File: src/rtl/seq_div_32.sv
// seq_div_32: multi-cycle shift-and-subtract integer divider.
// Produces one quotient bit per clock, then applies the result signs in a
// final cycle. Supports signed (truncating) and unsigned division, and
// flags divide-by-zero with a fixed result pattern.
module seq_div_32 #(
    parameter int WIDTH = 32
) (
    input  logic             CLK,
    input  logic             RST,
    input  logic             START,
    input  logic             SIGNED,
    input  logic [WIDTH-1:0] A,
    input  logic [WIDTH-1:0] B,
    output logic [WIDTH-1:0] Q,
    output logic [WIDTH-1:0] R,
    output logic             DONE,
    output logic             BUSY,
    output logic             DBZ
);

    localparam int CW = $clog2(WIDTH);

    typedef enum logic [1:0] {
        IDLE = 2'd0,
        RUN  = 2'd1,
        SIGN = 2'd2
    } state_t;

    state_t           state_q, state_d;
    logic [WIDTH-1:0] dvd_q, dvd_d;     // dividend shifting out, quotient shifting in
    logic [WIDTH-1:0] rem_q, rem_d;     // partial remainder
    logic [WIDTH-1:0] dsr_q, dsr_d;     // divisor magnitude
    logic [WIDTH-1:0] a_q, a_d;         // original dividend, returned as R on divide-by-zero
    logic [WIDTH-1:0] q_q, q_d;
    logic [WIDTH-1:0] r_q, r_d;
    logic [CW-1:0]    cnt_q, cnt_d;
    logic             negq_q, negq_d;
    logic             negr_q, negr_d;
    logic             dbzf_q, dbzf_d;   // divide-by-zero detected at acceptance
    logic             dbz_q, dbz_d;     // registered DBZ output
    logic             done_q, done_d;
    logic             busy_q, busy_d;

    // Working values for the current iteration
    logic [WIDTH-1:0] a_mag, b_mag;
    logic [WIDTH:0]   rem_sh, trial;

    // Next-state and datapath: operand capture, one trial subtraction per RUN cycle, sign fix-up
    always_comb begin
        state_d = state_q;
        dvd_d   = dvd_q;
        rem_d   = rem_q;
        dsr_d   = dsr_q;
        a_d     = a_q;
        q_d     = q_q;
        r_d     = r_q;
        cnt_d   = cnt_q;
        negq_d  = negq_q;
        negr_d  = negr_q;
        dbzf_d  = dbzf_q;
        dbz_d   = dbz_q;
        done_d  = 1'b0;
        busy_d  = busy_q;

        a_mag  = (SIGNED && A[WIDTH-1]) ? -A : A;
        b_mag  = (SIGNED && B[WIDTH-1]) ? -B : B;
        // The remainder is kept one bit wider than the operands so the
        // shifted value never loses its top bit before the subtraction.
        rem_sh = {rem_q, dvd_q[WIDTH-1]};
        trial  = rem_sh - {1'b0, dsr_q};

        case (state_q)
            IDLE: begin
                if (START) begin
                    a_d    = A;
                    dvd_d  = a_mag;
                    dsr_d  = b_mag;
                    rem_d  = '0;
                    cnt_d  = '0;
                    negq_d = SIGNED & (A[WIDTH-1] ^ B[WIDTH-1]);
                    negr_d = SIGNED & A[WIDTH-1];
                    dbzf_d = (B == '0);
                    busy_d = 1'b1;
                    state_d = (B == '0) ? SIGN : RUN;
                end
            end
            RUN: begin
                if (!trial[WIDTH]) begin
                    rem_d = trial[WIDTH-1:0];
                end else begin
                    rem_d = rem_sh[WIDTH-1:0];
                end
                dvd_d = {dvd_q[WIDTH-2:0], ~trial[WIDTH]};
                cnt_d = cnt_q + 1'b1;
                if (cnt_q == CW'(WIDTH - 1)) begin
                    state_d = SIGN;
                end
            end
            SIGN: begin
                if (dbzf_q) begin
                    q_d   = '1;
                    r_d   = a_q;
                    dbz_d = 1'b1;
                end else begin
                    q_d   = negq_q ? -dvd_q : dvd_q;
                    r_d   = negr_q ? -rem_q : rem_q;
                    dbz_d = 1'b0;
                end
                done_d  = 1'b1;
                busy_d  = 1'b0;
                state_d = IDLE;
            end
            default: begin
                state_d = IDLE;
            end
        endcase
    end

    // State and datapath registers with synchronous active-low reset
    always_ff @(posedge CLK) begin
        if (!RST) begin
            state_q <= IDLE;
            dvd_q   <= '0;
            rem_q   <= '0;
            dsr_q   <= '0;
            a_q     <= '0;
            q_q     <= '0;
            r_q     <= '0;
            cnt_q   <= '0;
            negq_q  <= 1'b0;
            negr_q  <= 1'b0;
            dbzf_q  <= 1'b0;
            dbz_q   <= 1'b0;
            done_q  <= 1'b0;
            busy_q  <= 1'b0;
        end else begin
            state_q <= state_d;
            dvd_q   <= dvd_d;
            rem_q   <= rem_d;
            dsr_q   <= dsr_d;
            a_q     <= a_d;
            q_q     <= q_d;
            r_q     <= r_d;
            cnt_q   <= cnt_d;
            negq_q  <= negq_d;
            negr_q  <= negr_d;
            dbzf_q  <= dbzf_d;
            dbz_q   <= dbz_d;
            done_q  <= done_d;
            busy_q  <= busy_d;
        end
    end

    assign Q    = q_q;
    assign R    = r_q;
    assign DBZ  = dbz_q;
    assign DONE = done_q;
    assign BUSY = busy_q;

endmodule
File: config.mk
export PLATFORM = ihp-sg13g2
export DESIGN_NAME = seq_div_32
export DESIGN_NICKNAME = d
export VERILOG_FILES = /design/src/rtl/seq_div_32.sv
export SDC_FILE = /design/constraint.sdc
export NUM_CORES = 1
export LEC_CHECK = 0
export ABC_AREA = 1
export BUFFER_PORTS_ARGS = -buffer_cell sg13g2_buf_4
export CAP_MARGIN = 5
export CORE_UTILIZATION = 35
export CTS_CLUSTER_SIZE = 5
export DETAILED_ROUTE_END_ITERATION = 8
export PLACE_DENSITY = 0.63
export SETUP_SLACK_MARGIN = 0.2
export SLEW_MARGIN = 20
export SYNTH_ARGS = -nofsm -noshare
export SYNTH_HDL_FRONTEND = slang
export SYNTH_SLANG_ARGS = --single-unit
File: constraint.sdc
create_clock -name CLK -period 3.6 [get_ports CLK]
set_input_delay 0 -clock CLK [delete_from_list [all_inputs] [get_ports CLK]]
set_output_delay 0 -clock CLK [all_outputs]
set_load 0.005 [all_outputs]
Yosys cells after proc, flatten, opt, wreduce, memory -nomap -nowiden
Index checks and enable logic that the tools add are counted.
{ "totals": {"register_bits": 205, "mem_count": 0, "ram_bits": 0, "rom_bits": 0, "latch_bits": 0, "wordCells": 60} }
{ "classes": {"addsub": 6, "shifts": 0, "eq_ne": 5, "reduce_logical": 10, "n_lt_le_gt_ge": 0, "multipliers": 0, "n_div": 0, "n_mux": 21, "bitwise_logic": 4} }
{ "op_table": {"columns": ["operator", "n"], "rows": [
  ["$mux W32", 9],
  ["$neg A32 Y32", 4],
  ["$pmux W32 S2", 2],
  ["$sub A33 B32 Y33", 1],
  ["$logic_not A32 Y1", 1],
  ["$pmux W5 S2", 1],
  ["$reduce_and A2 Y1", 4],
  ["$mux W2", 3],
  ["$add A5 B1 Y5 const B", 1],
  ["$eq A5 B5 Y1 const B", 1],
  ["$mux W5", 1],
  ["$ne A2 B2 Y1 const B", 2],
  ["$pmux W2 S2", 1],
  ["$reduce_bool A2 Y1", 2],
  ["$mux W1", 3],
  ["$and A1 B1 Y1", 2],
  ["$eq A2 B1 Y1 const B", 1],
  ["$eq A2 B2 Y1 const B", 1],
  ["$logic_and A1 B1 Y1", 2],
  ["$logic_not A2 Y1", 1],
  ["$pmux W1 S2", 1],
  ["$not A1 Y1", 1],
  ["$xor A1 B1 Y1", 1]
]} }

Logic depth before layout (Yosys ltp)
Gate-level depths: netlist (run 1).
{ "depth": {"depth_word": 4, "depth_mapped": 39, "mapped_depth_nobuf": 39} }

Least setup slack after synthesis (run 1)
Ideal clock, no wire load.
{ "synth_timing": {"path_type": "register to register", "start": "register rem_q[0]", "end": "register rem_q[29]", "arrival_ns": 2.534, "path_slack_ns": 0.940, "n_path_buf": 1, "synth_period_minus_slack_ns": 2.660, "required_ns": 3.473, "setup_ns": 0.127, "path_stages_with_launch": 40, "path_cell_list": "dfrbpq_1 > inv_8 > nand2_2 > a21oi_2 > nand2_2 > nand3_1 > nand2_2 > nand2_2 > nand2_2 > nand3_1 > nand2_2 > nand3_1 > nand2_2 > nand3_1 > nand2_2 > nand3_1 > nand2_2 > nand3_1 > [4 not listed] > nand2_2 > nand2_2 > nand2_2 > nand2_2 > nand2_2 > nand2_2 > nand2_2 > nand2_2 > nand2_2 > nand2_2 > nand2_1 > nand2_2 > nand2_2 > nand2_2 > inv_8 > buf_16 > nand2_2 > a21oi_2"} }
{ "synth_between": {"elab_chain_len": 3} }
{ "synth_rtl": {"columns": ["element", "line", "text"], "rows": [
  ["start, declared", "31", "logic [WIDTH-1:0] rem_q, rem_d;"],
  ["start signal, assigned", "139", "rem_q <= rem_d;"],
  ["$sub A33 B32 Y33", "70", "trial = rem_sh - {1'b0, dsr_q};"],
  ["$mux W32", "88", "if (!trial[WIDTH]) begin"],
  ["$pmux W32 S2", "72", "case (state_q)"]
]} }
Every way passes these cells.
A chain may end at the register's enable or synchronous reset.

Final worst setup path (run 1)
{ "layout_timing": {"start": "register dvd_q[1]", "end": "register q_q[31], in the netlist Q[31]"} }
{ "layout_between": {"elab_chain_len": 3} }
{ "layout_rtl": {"columns": ["element", "line", "text"], "rows": [
  ["start, declared", "30", "logic [WIDTH-1:0] dvd_q, dvd_d;"],
  ["start signal, assigned", "138", "dvd_q <= dvd_d;"],
  ["$neg A32 Y32", "105", "q_d = negq_q ? -dvd_q : dvd_q;"],
  ["$mux W32", "105", null],
  ["$mux W32", "100", "if (dbzf_q) begin"],
  ["end signal, assigned", "142", "q_q <= q_d;"],
  ["end, declared", "34", "logic [WIDTH-1:0] q_q, q_d;"]
]} }
Every way passes these cells.

==> results of run 1 <==
[tightest hold or removal path: cells and delay by family]
| family | cells | cell delay [ns] |
|---|---|---|
| compound gates | 2 | 0.14 |
| buf+inv | 1 | 0.09 |
| simple gates | 1 | 0.07 |
[sequential cells by signal, summed over array words and instances (netlist names)]
name	count
Q	32
R	32
a_q	32
dsr_q	32
dvd_q	32
rem_q	32
cnt_q	5
state_q	2
BUSY	1
DBZ	1
DONE	1
dbzf_q	1
negq_q	1
negr_q	1
[cell usage after synthesis, drive strengths merged, types with 2 or more instances]
library cell  number
xnor2             72
nand3             74
nand2b            36
nor3              19
nand4              2
dfrbpq           205
a21o              18
o21ai            128
inv              169
nand2            340
a22oi            119
nor2b              9
buf               97
nand3b             4
a21oi            195
xor2              18
nor2             151
[layer usage]
metal	routed length, um	part of all wire [%]
Metal2	29500	51
Metal3	26300	45
Metal4	2010	3.5
Metal5	0	0
[power breakdown]
group / total, mW / internal, mW / switching [mW]
clock: 2.98 / 2.10 / 0.873
sequential: 3.33 / 3.25 / 0.0774
combinational: 0.788 / 0.317 / 0.471
[worst max path at each step]
| stage | start | to | slack (ns) | cells past startpoint |
|---|---|---|---|---|
| final | dvd_q[1]$_SDFFE_PN0P_ | Q[31]$_SDFFE_PN0P_ | 0.44 | 30 |
| after global routing | dvd_q[1]$_SDFFE_PN0P_ | Q[31]$_SDFFE_PN0P_ | 0.17 | 30 |
| after CTS | rem_q[0]$_SDFFE_PN0P_ | rem_q[23]$_SDFFE_PN0P_ | 0.26 | 39 |
| after detailed placement | rem_q[0]$_SDFFE_PN0P_ | rem_q[23]$_SDFFE_PN0P_ | 0.31 | 39 |
| after global placement | rem_q[0]$_SDFFE_PN0P_ | rem_q[12]$_SDFFE_PN0P_ | 0.43 | 39 |
| after floorplan | rem_q[0]$_SDFFE_PN0P_ | rem_q[29]$_SDFFE_PN0P_ | 0.94 | 39 |
[cell families (layout without fill, tap and decap cells)]
family	after synthesis	count (layout)	synth area share, %
compound gates	461	461	19.5
xor+xnor	90	90	5.60
buf+inv	266	582	8.84
flops	205	205	43.1
other cells	1	205	0.0311
simple gates	638	638	23.0
[final cells by class]
type	count	area (sq um)	area share, %
Tie cell	205	1490	4.89
Clock buffer	57	2390	7.85
Multi-Input combinational cell	1189	11200	37.0
Timing Repair Buffer	356	4240	13.9
Inverter	169	1010	3.32
Sequential cell	205	10000	33.0
[what timing repair did]
action	in CTS	in global routing
hold endpoints to repair	96	0
endpoints found under the setup margin	0	36
hold buffers	75	0
gates resized for setup	0	26
setup buffers	0	33
==> results.md, run 1 <==
- Crit-path max cell delay: 0.23 ns
- Power Total: 7.09 mW
- Max-cap violation count: 0
- Final Non-Filler Cells: 2181
- Sequential area share after synthesis: a little over two fifths
- Cell repeated most along the worst path: nor2_2
- Worst r2r src: dvd_q[1]$_SDFFE_PN0P_
- Ports: around 140
- DIE HEIGHT: a little under 300 um
- Final max-slew violation count: 0
- Data required time at the worst endpoint: ~3.8 ns
- Run status: finished, final reports clean
- Wire length of the first global-routing pass: 87100 um
- Site Rows: 67
- Endpoint of the most critical register-to-register path: Q[31]$_SDFFE_PN0P_
- Most used routing layer in global routing: Metal2
- Max-fanout violation count: 0
- Pre-antenna DRT Iters: 5
- CTS tree: done
- Max_slew headroom: 73.9%
- Biggest area consumer among synthesized cells: dfrbpq_1
- Power density cells: around 230 nW/um^2
- Commonest cells after routing, fill and taps aside: 283 x nand2_1, 205 x tiehi, 202 x dfrbpq_1, 180 x a21oi_1, 144 x inv_1
- Total detailed-routing wirelength: 57800 um
- Critical Path Sink Type: register
- Startpoint type of the worst setup path: register
- Width of the chip: 293 um
- Worst hold endpoint: dvd_q[31]$_SDFFE_PN0P_
- Worst Hold Path Cells: 4
- Via count of the first global-routing pass: 12400
- Slew at the pin with the worst max-slew slack: 0.653 ns
- Buffer depth of the longest clock path: 3
- Setup violations, final: 0
- Number of fillers in the final layout: 3956
- Max Fclk: 317 MHz
- Cells taking the most area after synthesis: dfrbpq_1 43%, nand2_1 8.8%, a21oi_1 7.0%
- Path type of the worst min-delay path: in -> reg
- Clock latency reported for the late side of the worst-skew pair: between 0.3 and 0.4 ns
- Metal2 Resource Use GR: 20.6%
- Most used flip-flop cell after synthesis: dfrbpq_1
- Clock period minus worst slack: 3.16 ns
- Grt Metal4 use: less than 1%
- Tap Cells: 0
- Final count of hold timing violations: 0
- Detailed-route vias per instance: 5.71
- Total negative slack for setup checks: 0 ns
- H-tree Lvls: 3
- Maximum ir drop on the vdd rail: 5.27 mV
- Util after Layout: a little under half
- Count of distinct cell types in the synthesized netlist: 34
- Final antenna-violating net count: 0
- R2r worst-path depth: 30
- Commonest non-fill, non-tap cell in the layout: nand2_1
- RSZ-0062 raised after global routing: false
- Arrival time at the worst endpoint: 3.35 ns
- All-Layer GR Usage: 8.72%
- Overflow left after global routing: 0
- DR iter-0 viols: 603
- Leakage: 2360 nW
- Clock transition at the registers of the reported paths: around 0.020 ns
- Hold path startpoint: SIGNED
- Reg2reg setup slack: 0.44 ns
- Synthesized area per cell: between 10 and 15 sq um
- Placed insts: 2017
- Post-Layout Inst Area: 30400 sq um
- Post-synthesis instance total: 1661
- Detailed-placement wirelength estimate: about 46000 um
- Warning count from the yosys run: 1
- Final #Nets: approximately 2200
- Worst-path maximum fanout: 5
- Buffers plus inverters on the worst setup path: 6
- WHS: 0.0382 ns
- Final WS setup: ~0.44 ns
- Number of flip-flops and latches in the synthesized netlist: 205
- Placer congestion estimate: 0.498
- Area share of the largest cell type after synthesis: a little over two fifths
- Count of port buffers added during placement: 134
- Share of the clock period used by the worst path: 87.7%
- Vias: 12500
- Total cell area at the placement stage: between 20000 and 30000 sq um
- TritonCTS Buffers: 50
- Post-route clock skew: 0.0139 ns
- Detail-routed net length per standard cell: around 26 um
- Die Footprint: 86000 sq um
- N_diodes: 0
- Proportion of layout cells with a drive suffix above 1: 16.2%
- Detailed-route DRC error count: 0
- Netlist area before placement: around 23000 sq um
- Maximum number of pins on one net before global-route repair: 9
- Initial core utilization: 35.7%
- Synth-to-layout area growth: 30.4%
- Highest-delay cell along the critical path: o21ai_1
- Startpoint-to-endpoint class of the critical path: reg -> reg
- Global Route Metal3 Usage: 14.5%
- Clock Root Buffer: buf_8
- Critical path's top delay family: simple AND/OR/NAND/NOR gates
- Antenna violations before repair: 0
- Setup slack at placement: around 0.31 ns
- Core Region: roughly 65000 sq um
- Clock sink count: 205
No activity file was read; power rests on OpenSTA's default activity.
==> run 2, diff against run 1 <==
Clock period 3.6 ns to 3.8 ns, I/O delays scaled along.
==> run 2 against run 1 <==
  * Cell count fell by 1.3%
  * Global-route usage fell by 0.090 points
  * Via count shrank 1.3%
  * Sequential power decreased by 5%
  * Critical path type is now in -> reg
  * Critical endpoint is now dsr_q[31]$_SDFFE_PN0P_
  * Register-to-register slack gained 0.11 ns
  * Worst setup slack improved by 0.11 ns
  * Combinational power down 7.9%
  * Sequential cell count stayed put
  * Largest power group unchanged
  * Final area shrank 0.88%
  * Core utilization decreased by 0.41 points
  * Wire length is 0.77% lower
==> results.md, run 2 (same netlist as run 1, synthesis figures left out) <==
- Run status: finished, final reports clean
- Tap Cells: 0
- Worst-path maximum fanout: 3
- Ports: 135
- Post-route clock skew: 0.0112 ns
- H-tree Lvls: 3
- N_diodes: 0
- Slew at the pin with the worst max-slew slack: 0.421 ns
- Most used routing layer in global routing: Metal2
- TritonCTS Buffers: 50
- Clock period minus worst slack: about 3.2 ns
- Setup violations, final: 0
- Final Non-Filler Cells: 2152
- Clock Root Buffer: buf_8
- Setup crit start: B[1]
- Startpoint-to-endpoint class of the critical path: in -> reg
- Metal2 Resource Use GR: 21.0%
- Max_slew headroom: a little over four fifths
- Core Region: ~65000 sq um
- Antenna violations before repair: 0
- Via count of the first global-routing pass: 12300
- Wire length of the first global-routing pass: ~86000 um
- Share of the clock period used by the worst path: 85.5%
- Arrival time at the worst endpoint: 3.43 ns
- Width of the chip: around 300 um
- Overflow left after global routing: 0
- RSZ-0062 raised after global routing: true
- DR iter-0 viols: 729
- Critical Path Sink Type: register
- Pre-antenna DRT Iters: 4
- Final count of hold timing violations: 0
- Commonest non-fill, non-tap cell in the layout: nand2_1
- Site Rows: 67
- Setup slack at placement: 0.496 ns
- Max Fclk: 308 MHz
- Power density cells: 222 nW/um^2
- Clock latency reported for the late side of the worst-skew pair: between 0.3 and 0.4 ns
- Startpoint type of the worst setup path: input pin
- Placer congestion estimate: ~0.5
- Maximum number of pins on one net before global-route repair: 9
- Total negative slack for setup checks: 0 ns
- Max-cap violation count: 0
- Leakage: 2390 nW
- Clock sink count: 205
- Hold path startpoint: SIGNED
- Clock transition at the registers of the reported paths: 0.02 ns
- Synth-to-layout area growth: 29.3%
- Crit-path max cell delay: 0.41 ns
- Proportion of layout cells with a drive suffix above 1: ~15%
- Detail-routed net length per standard cell: 26.6 um
- All-Layer GR Usage: 8.63%
- Final antenna-violating net count: 0
- Detailed-route vias per instance: 5.71
- Path type of the worst min-delay path: in -> reg
- Initial core utilization: between 30% and 40%
- WHS: 0.206 ns
- Highest-delay cell along the critical path: dlygate4sd3_1
- Data required time at the worst endpoint: 3.98 ns
- Die Footprint: 86000 sq um
- Total detailed-routing wirelength: 57300 um
- DIE HEIGHT: 293 um
- Detailed-route DRC error count: 0
- Commonest cells after routing, fill and taps aside: 284 x nand2_1, 205 x dfrbpq_1, 205 x tiehi, 180 x a21oi_1, 148 x inv_1
- Maximum ir drop on the vdd rail: about 7.4 mV
- Worst r2r src: rem_q[0]$_SDFFE_PN0P_
- Final WS setup: 0.551 ns
- Count of port buffers added during placement: around 130
- Vias: 12300
- CTS tree: done
- Final #Nets: 2215
- Grt Metal4 use: 0.0944%
- Buffer depth of the longest clock path: 3
- Global Route Metal3 Usage: 14.0%
- Detailed-placement wirelength estimate: 45600 um
- Final max-slew violation count: 0
- Max-fanout violation count: 0
- Placed insts: approximately 2000
==> run 2: cell types whose count changed in the layout (fill, tap and decap cells not counted), sizes merged <==
cell,before,now
dlygate4sd3,73,75
dlygate4sd2,1,0
buf,339,309
==> run 2: layer usage <==
layer / wire [um] / part of all wire, % / up-vias
Metal4: 1620 / 2.8 / 0
Metal5: 0 / 0 / -
Metal2: 30100 / 53 / 5578
Metal1: - / - / 6444
Metal3: 25600 / 45 / 276
==> run 2: repair_timing <==
item,CTS,global route
resized for setup,0,3
hold endpoints to repair,91,0
hold buffers,75,0
endpoints found under the setup margin,0,2
setup buffers,0,9
==> run 2: report_power, final <==
group          internal, mW  switching, mW  total, mW
Sequential             3.08         0.0749       3.15
Clock                  1.99          0.814       2.81
Combinational         0.289          0.437      0.726
==> run 2: final timing paths <==
kind,end,slack (ns),cells after the start
setup / recovery,dsr_q[31]$_SDFFE_PN0P_,0.55,33
hold / removal,dvd_q[7]$_SDFFE_PN0P_,0.21,6
setup reg to reg,rem_q[23]$_SDFFE_PN0P_,0.55,39
hold reg to reg,cnt_q[1]$_SDFFE_PN0P_,0.29,2
==> run 2: cell type report <==
| class | count | area, sq um |
|---|---|---|
| fill | 3934 | 35100 |
| multi-input combinational | 1189 | 11200 |
| sequential | 205 | 10000 |
| timing repair buffer | 327 | 4030 |
| clock buffer | 57 | 2390 |
| tie | 205 | 1490 |
| inverter | 169 | 998 |
==> run 2: critical path: cells and delay by family <==
kind	cells	cell delay, ns
AOI/OAI and AO/OA	2	0.15
buffers and inverters	10	1.22
and+or+nand+nor	21	2.04
==> run 2: through the flow <==
step                instance area [sq um]  total power [mW]  utilization [%]
finish                              30200              6.69             46.2
CTS                                 30100              6.70             46.1
floorplan                           24800              3.61                -
global placement                    26500              3.83             40.6
global route                        30200              6.89             46.2
detailed placement                  26500              3.84             40.6
==> run 3, diff against run 2 <==
Settings changed: BUFFER_PORTS_ARGS -buffer_cell sg13g2_buf_4 to not set, DONT_BUFFER_PORTS set to 1.
Clock period 3.8 ns to 2.75 ns, I/O delays scaled along.
==> run 3 against run 2 <==
  * The flow now finishes with violations (setup timing)
  * Clock power increased by 42%
  * Cell count increased by 13%
  * Combinational power increased by 94%
  * Largest power group unchanged
  * Highest routed layer is now Metal5
==> results.md, run 3 (same netlist as run 1, synthesis figures left out) <==
- Overflow left after global routing: 0
- Maximum number of pins on one net before global-route repair: 67
- Placer congestion estimate: 0.509
- Total detailed-routing wirelength: 66100 um
- Initial core utilization: 35.7%
- Final #Nets: 2481
- Antenna violations before repair: 0
- Detailed-placement wirelength estimate: around 45000 um
- Clock transition at the registers of the reported paths: 0.02 ns
- Max-fanout violation count: 0
- Share of the clock period used by the worst path: 120%
- Worst-path maximum fanout: 4
- Failing checks: setup timing
- Total cell area at the placement stage: 25300 sq um
- Highest-delay cell along the critical path: dfrbpq_2
- Setup slack at placement: -0.152 ns
- Width of the chip: around 290 um
- Clock latency reported for the late side of the worst-skew pair: about 0.32 ns
- Final max-slew violation count: 0
- Final WS setup: -0.539 ns
- Power density cells: 301 nW/um^2
- Ports: 135
- Placed insts: between 1500 and 2000
- Tap Cells: 0
- Startpoint type of the worst setup path: register
- R2r worst-path depth: between 40 and 50
- Worst r2r src: rem_q[1]$_SDFFE_PN0P_
- Arrival time at the worst endpoint: roughly 3.5 ns
- Die Footprint: 86000 sq um
- Startpoint-to-endpoint class of the critical path: reg -> reg
- CTS tree: done
- Wire length of the first global-routing pass: 94400 um
- Detailed-route vias per instance: 5.83
- Clock sink count: 205
- Setup violations, final: 45
- Detail-routed net length per standard cell: 27.2 um
- Final Non-Filler Cells: roughly 2400
- Worst Hold Path Cells: 5
- Data required time at the worst endpoint: 2.94 ns
- Site Rows: between 60 and 70
- P_sw: 2.07 mW
- Total negative slack for setup checks: -11.62 ns
- Path type of the worst min-delay path: in -> reg
- Buffer depth of the longest clock path: 3
- Max Fclk: 304 MHz
- Run status: complete, but fails checks
- DR iter-0 viols: 961
- TritonCTS Buffers: 50
- Worst hold endpoint: dvd_q[1]$_SDFFE_PN0P_
- Slew at the pin with the worst max-slew slack: ~0.36 ns
- Core Region: about 65000 sq um
- Cell count along the critical path: 41
- Net switching fraction of the power: 21.2%
- Internal Pwr Total: 7.68 mW
- Post-Layout Inst Area: 32400 sq um
- Sequential group share of total power: 44.7%
- Crit-path max cell delay: 0.20 ns
- Cell repeated most along the worst path: buf_1
- Critical Path Sink Type: register
- Final count of hold timing violations: 0
- N_diodes: 0
- Buffers plus inverters on the worst setup path: 36
- Critical path's top delay family: buffers and inverters
- Commonest non-fill, non-tap cell in the layout: buf_1
- Part of the total power dissipated in the clock network: 40.8%
- Power Total: 9.75 mW
- H-tree Lvls: 3
- All-Layer GR Usage: 9.50%
- Detailed-route DRC error count: 0
- DIE HEIGHT: 293 um
- Count of port buffers added during placement: 0
- RSZ-0062 raised after global routing: true
- Via count of the first global-routing pass: 13100
- Commonest cells after routing, fill and taps aside: 417 x buf_1, 256 x nand2_1, 205 x tiehi, 199 x dfrbpq_1, 157 x a21oi_1
- Vias: 14100
- Clock period minus worst slack: 3.29 ns
- WHS: a little over 0.0009 ns
- Leakage: 2280 nW
- Maximum ir drop on the vdd rail: 10.1 mV
- Endpoint of the most critical register-to-register path: R[4]$_SDFFE_PN0P_
- Reg2reg setup slack: -0.54 ns
- Combinational group share of total power: 14.5%
- Util after Layout: 49.6%
- Final antenna-violating net count: 0
- Proportion of layout cells with a drive suffix above 1: 16.2%
- Clock Root Buffer: buf_8
- Max-cap violation count: 0
- Pre-antenna DRT Iters: 5
- Hold path startpoint: A[1]
- Post-route clock skew: about 0.011 ns
- Synth-to-layout area growth: 38.8%
- Max_slew headroom: a little under nine tenths
run 3: cell types whose count changed in the layout (fill, tap and decap cells not counted), sizes merged:
cell | previous run | this run
dlygate4sd3 | 75 | 84
dlygate4sd2 | 0 | 2
buf | 309 | 572
run 3: routing by layer:
| layer | vias up | part of all wire [%] | track usage (%) | wire length, um |
|---|---|---|---|---|
| Metal1 | 6999 | - | - | - |
| Metal2 | 6477 | 50 | 23.5 | 32800 |
| Metal3 | 665 | 42 | 14.6 | 27900 |
| Metal4 | 6 | 8.1 | 0.830 | 5340 |
| Metal5 | - | 0.053 | 0 | 35 |
run 3: power by group through the flow:
stage | Sequential [mW] | Clock (mW) | Combinational, mW
after floorplan | 4.34 | 0 | 0.642
after global placement | 4.38 | 0 | 0.856
after detailed placement | 4.39 | 0 | 0.871
after CTS | 4.36 | 3.98 | 1.21
after global routing | 4.37 | 4.11 | 1.53
final | 4.36 | 3.98 | 1.41
run 3: worst max path at each step:
stage                        endpoint                   from
2_1_floorplan  rem_q[29]$_SDFFE_PN0P_  rem_q[0]$_SDFFE_PN0P_
3_3_place_gp    rem_q[2]$_SDFFE_PN0P_  rem_q[1]$_SDFFE_PN0P_
3_5_place_dp   rem_q[31]$_SDFFE_PN0P_  rem_q[0]$_SDFFE_PN0P_
4_1_cts        rem_q[12]$_SDFFE_PN0P_  rem_q[0]$_SDFFE_PN0P_
5_1_grt             R[4]$_SDFFE_PN0P_  rem_q[0]$_SDFFE_PN0P_
6_report            R[4]$_SDFFE_PN0P_  rem_q[1]$_SDFFE_PN0P_
run 3: repair_timing:
| item | 4_1_cts | 5_1_grt |
|---|---|---|
| setup buffers | 225 | 72 |
| resized for setup | 42 | 187 |
| setup endpoints to repair | 42 | 79 |
| hold buffers | 89 | 4 |
| hold endpoints to repair | 134 | 4 |
| gates cloned | 0 | 0 |
| pin swaps | 30 | 82 |
run 3: final cells by class:
type,count,area (sq um)
Sequential cell,205,10100
Inverter,169,1090
Tie cell,205,1490
Multi-Input combinational cell,1189,11500
Timing Repair Buffer,593,5760
Fill cell,3770,32900
Clock buffer,65,2450
run 3: tightest hold or removal path, delay by kind of cell:
| family | cells | cell delay [ns] |
|---|---|---|
| AO/OA/AOI/OAI | 2 | 0.10 |
| buffers and inverters | 1 | 0.06 |
| AND/OR/NAND/NOR | 2 | 0.12 |
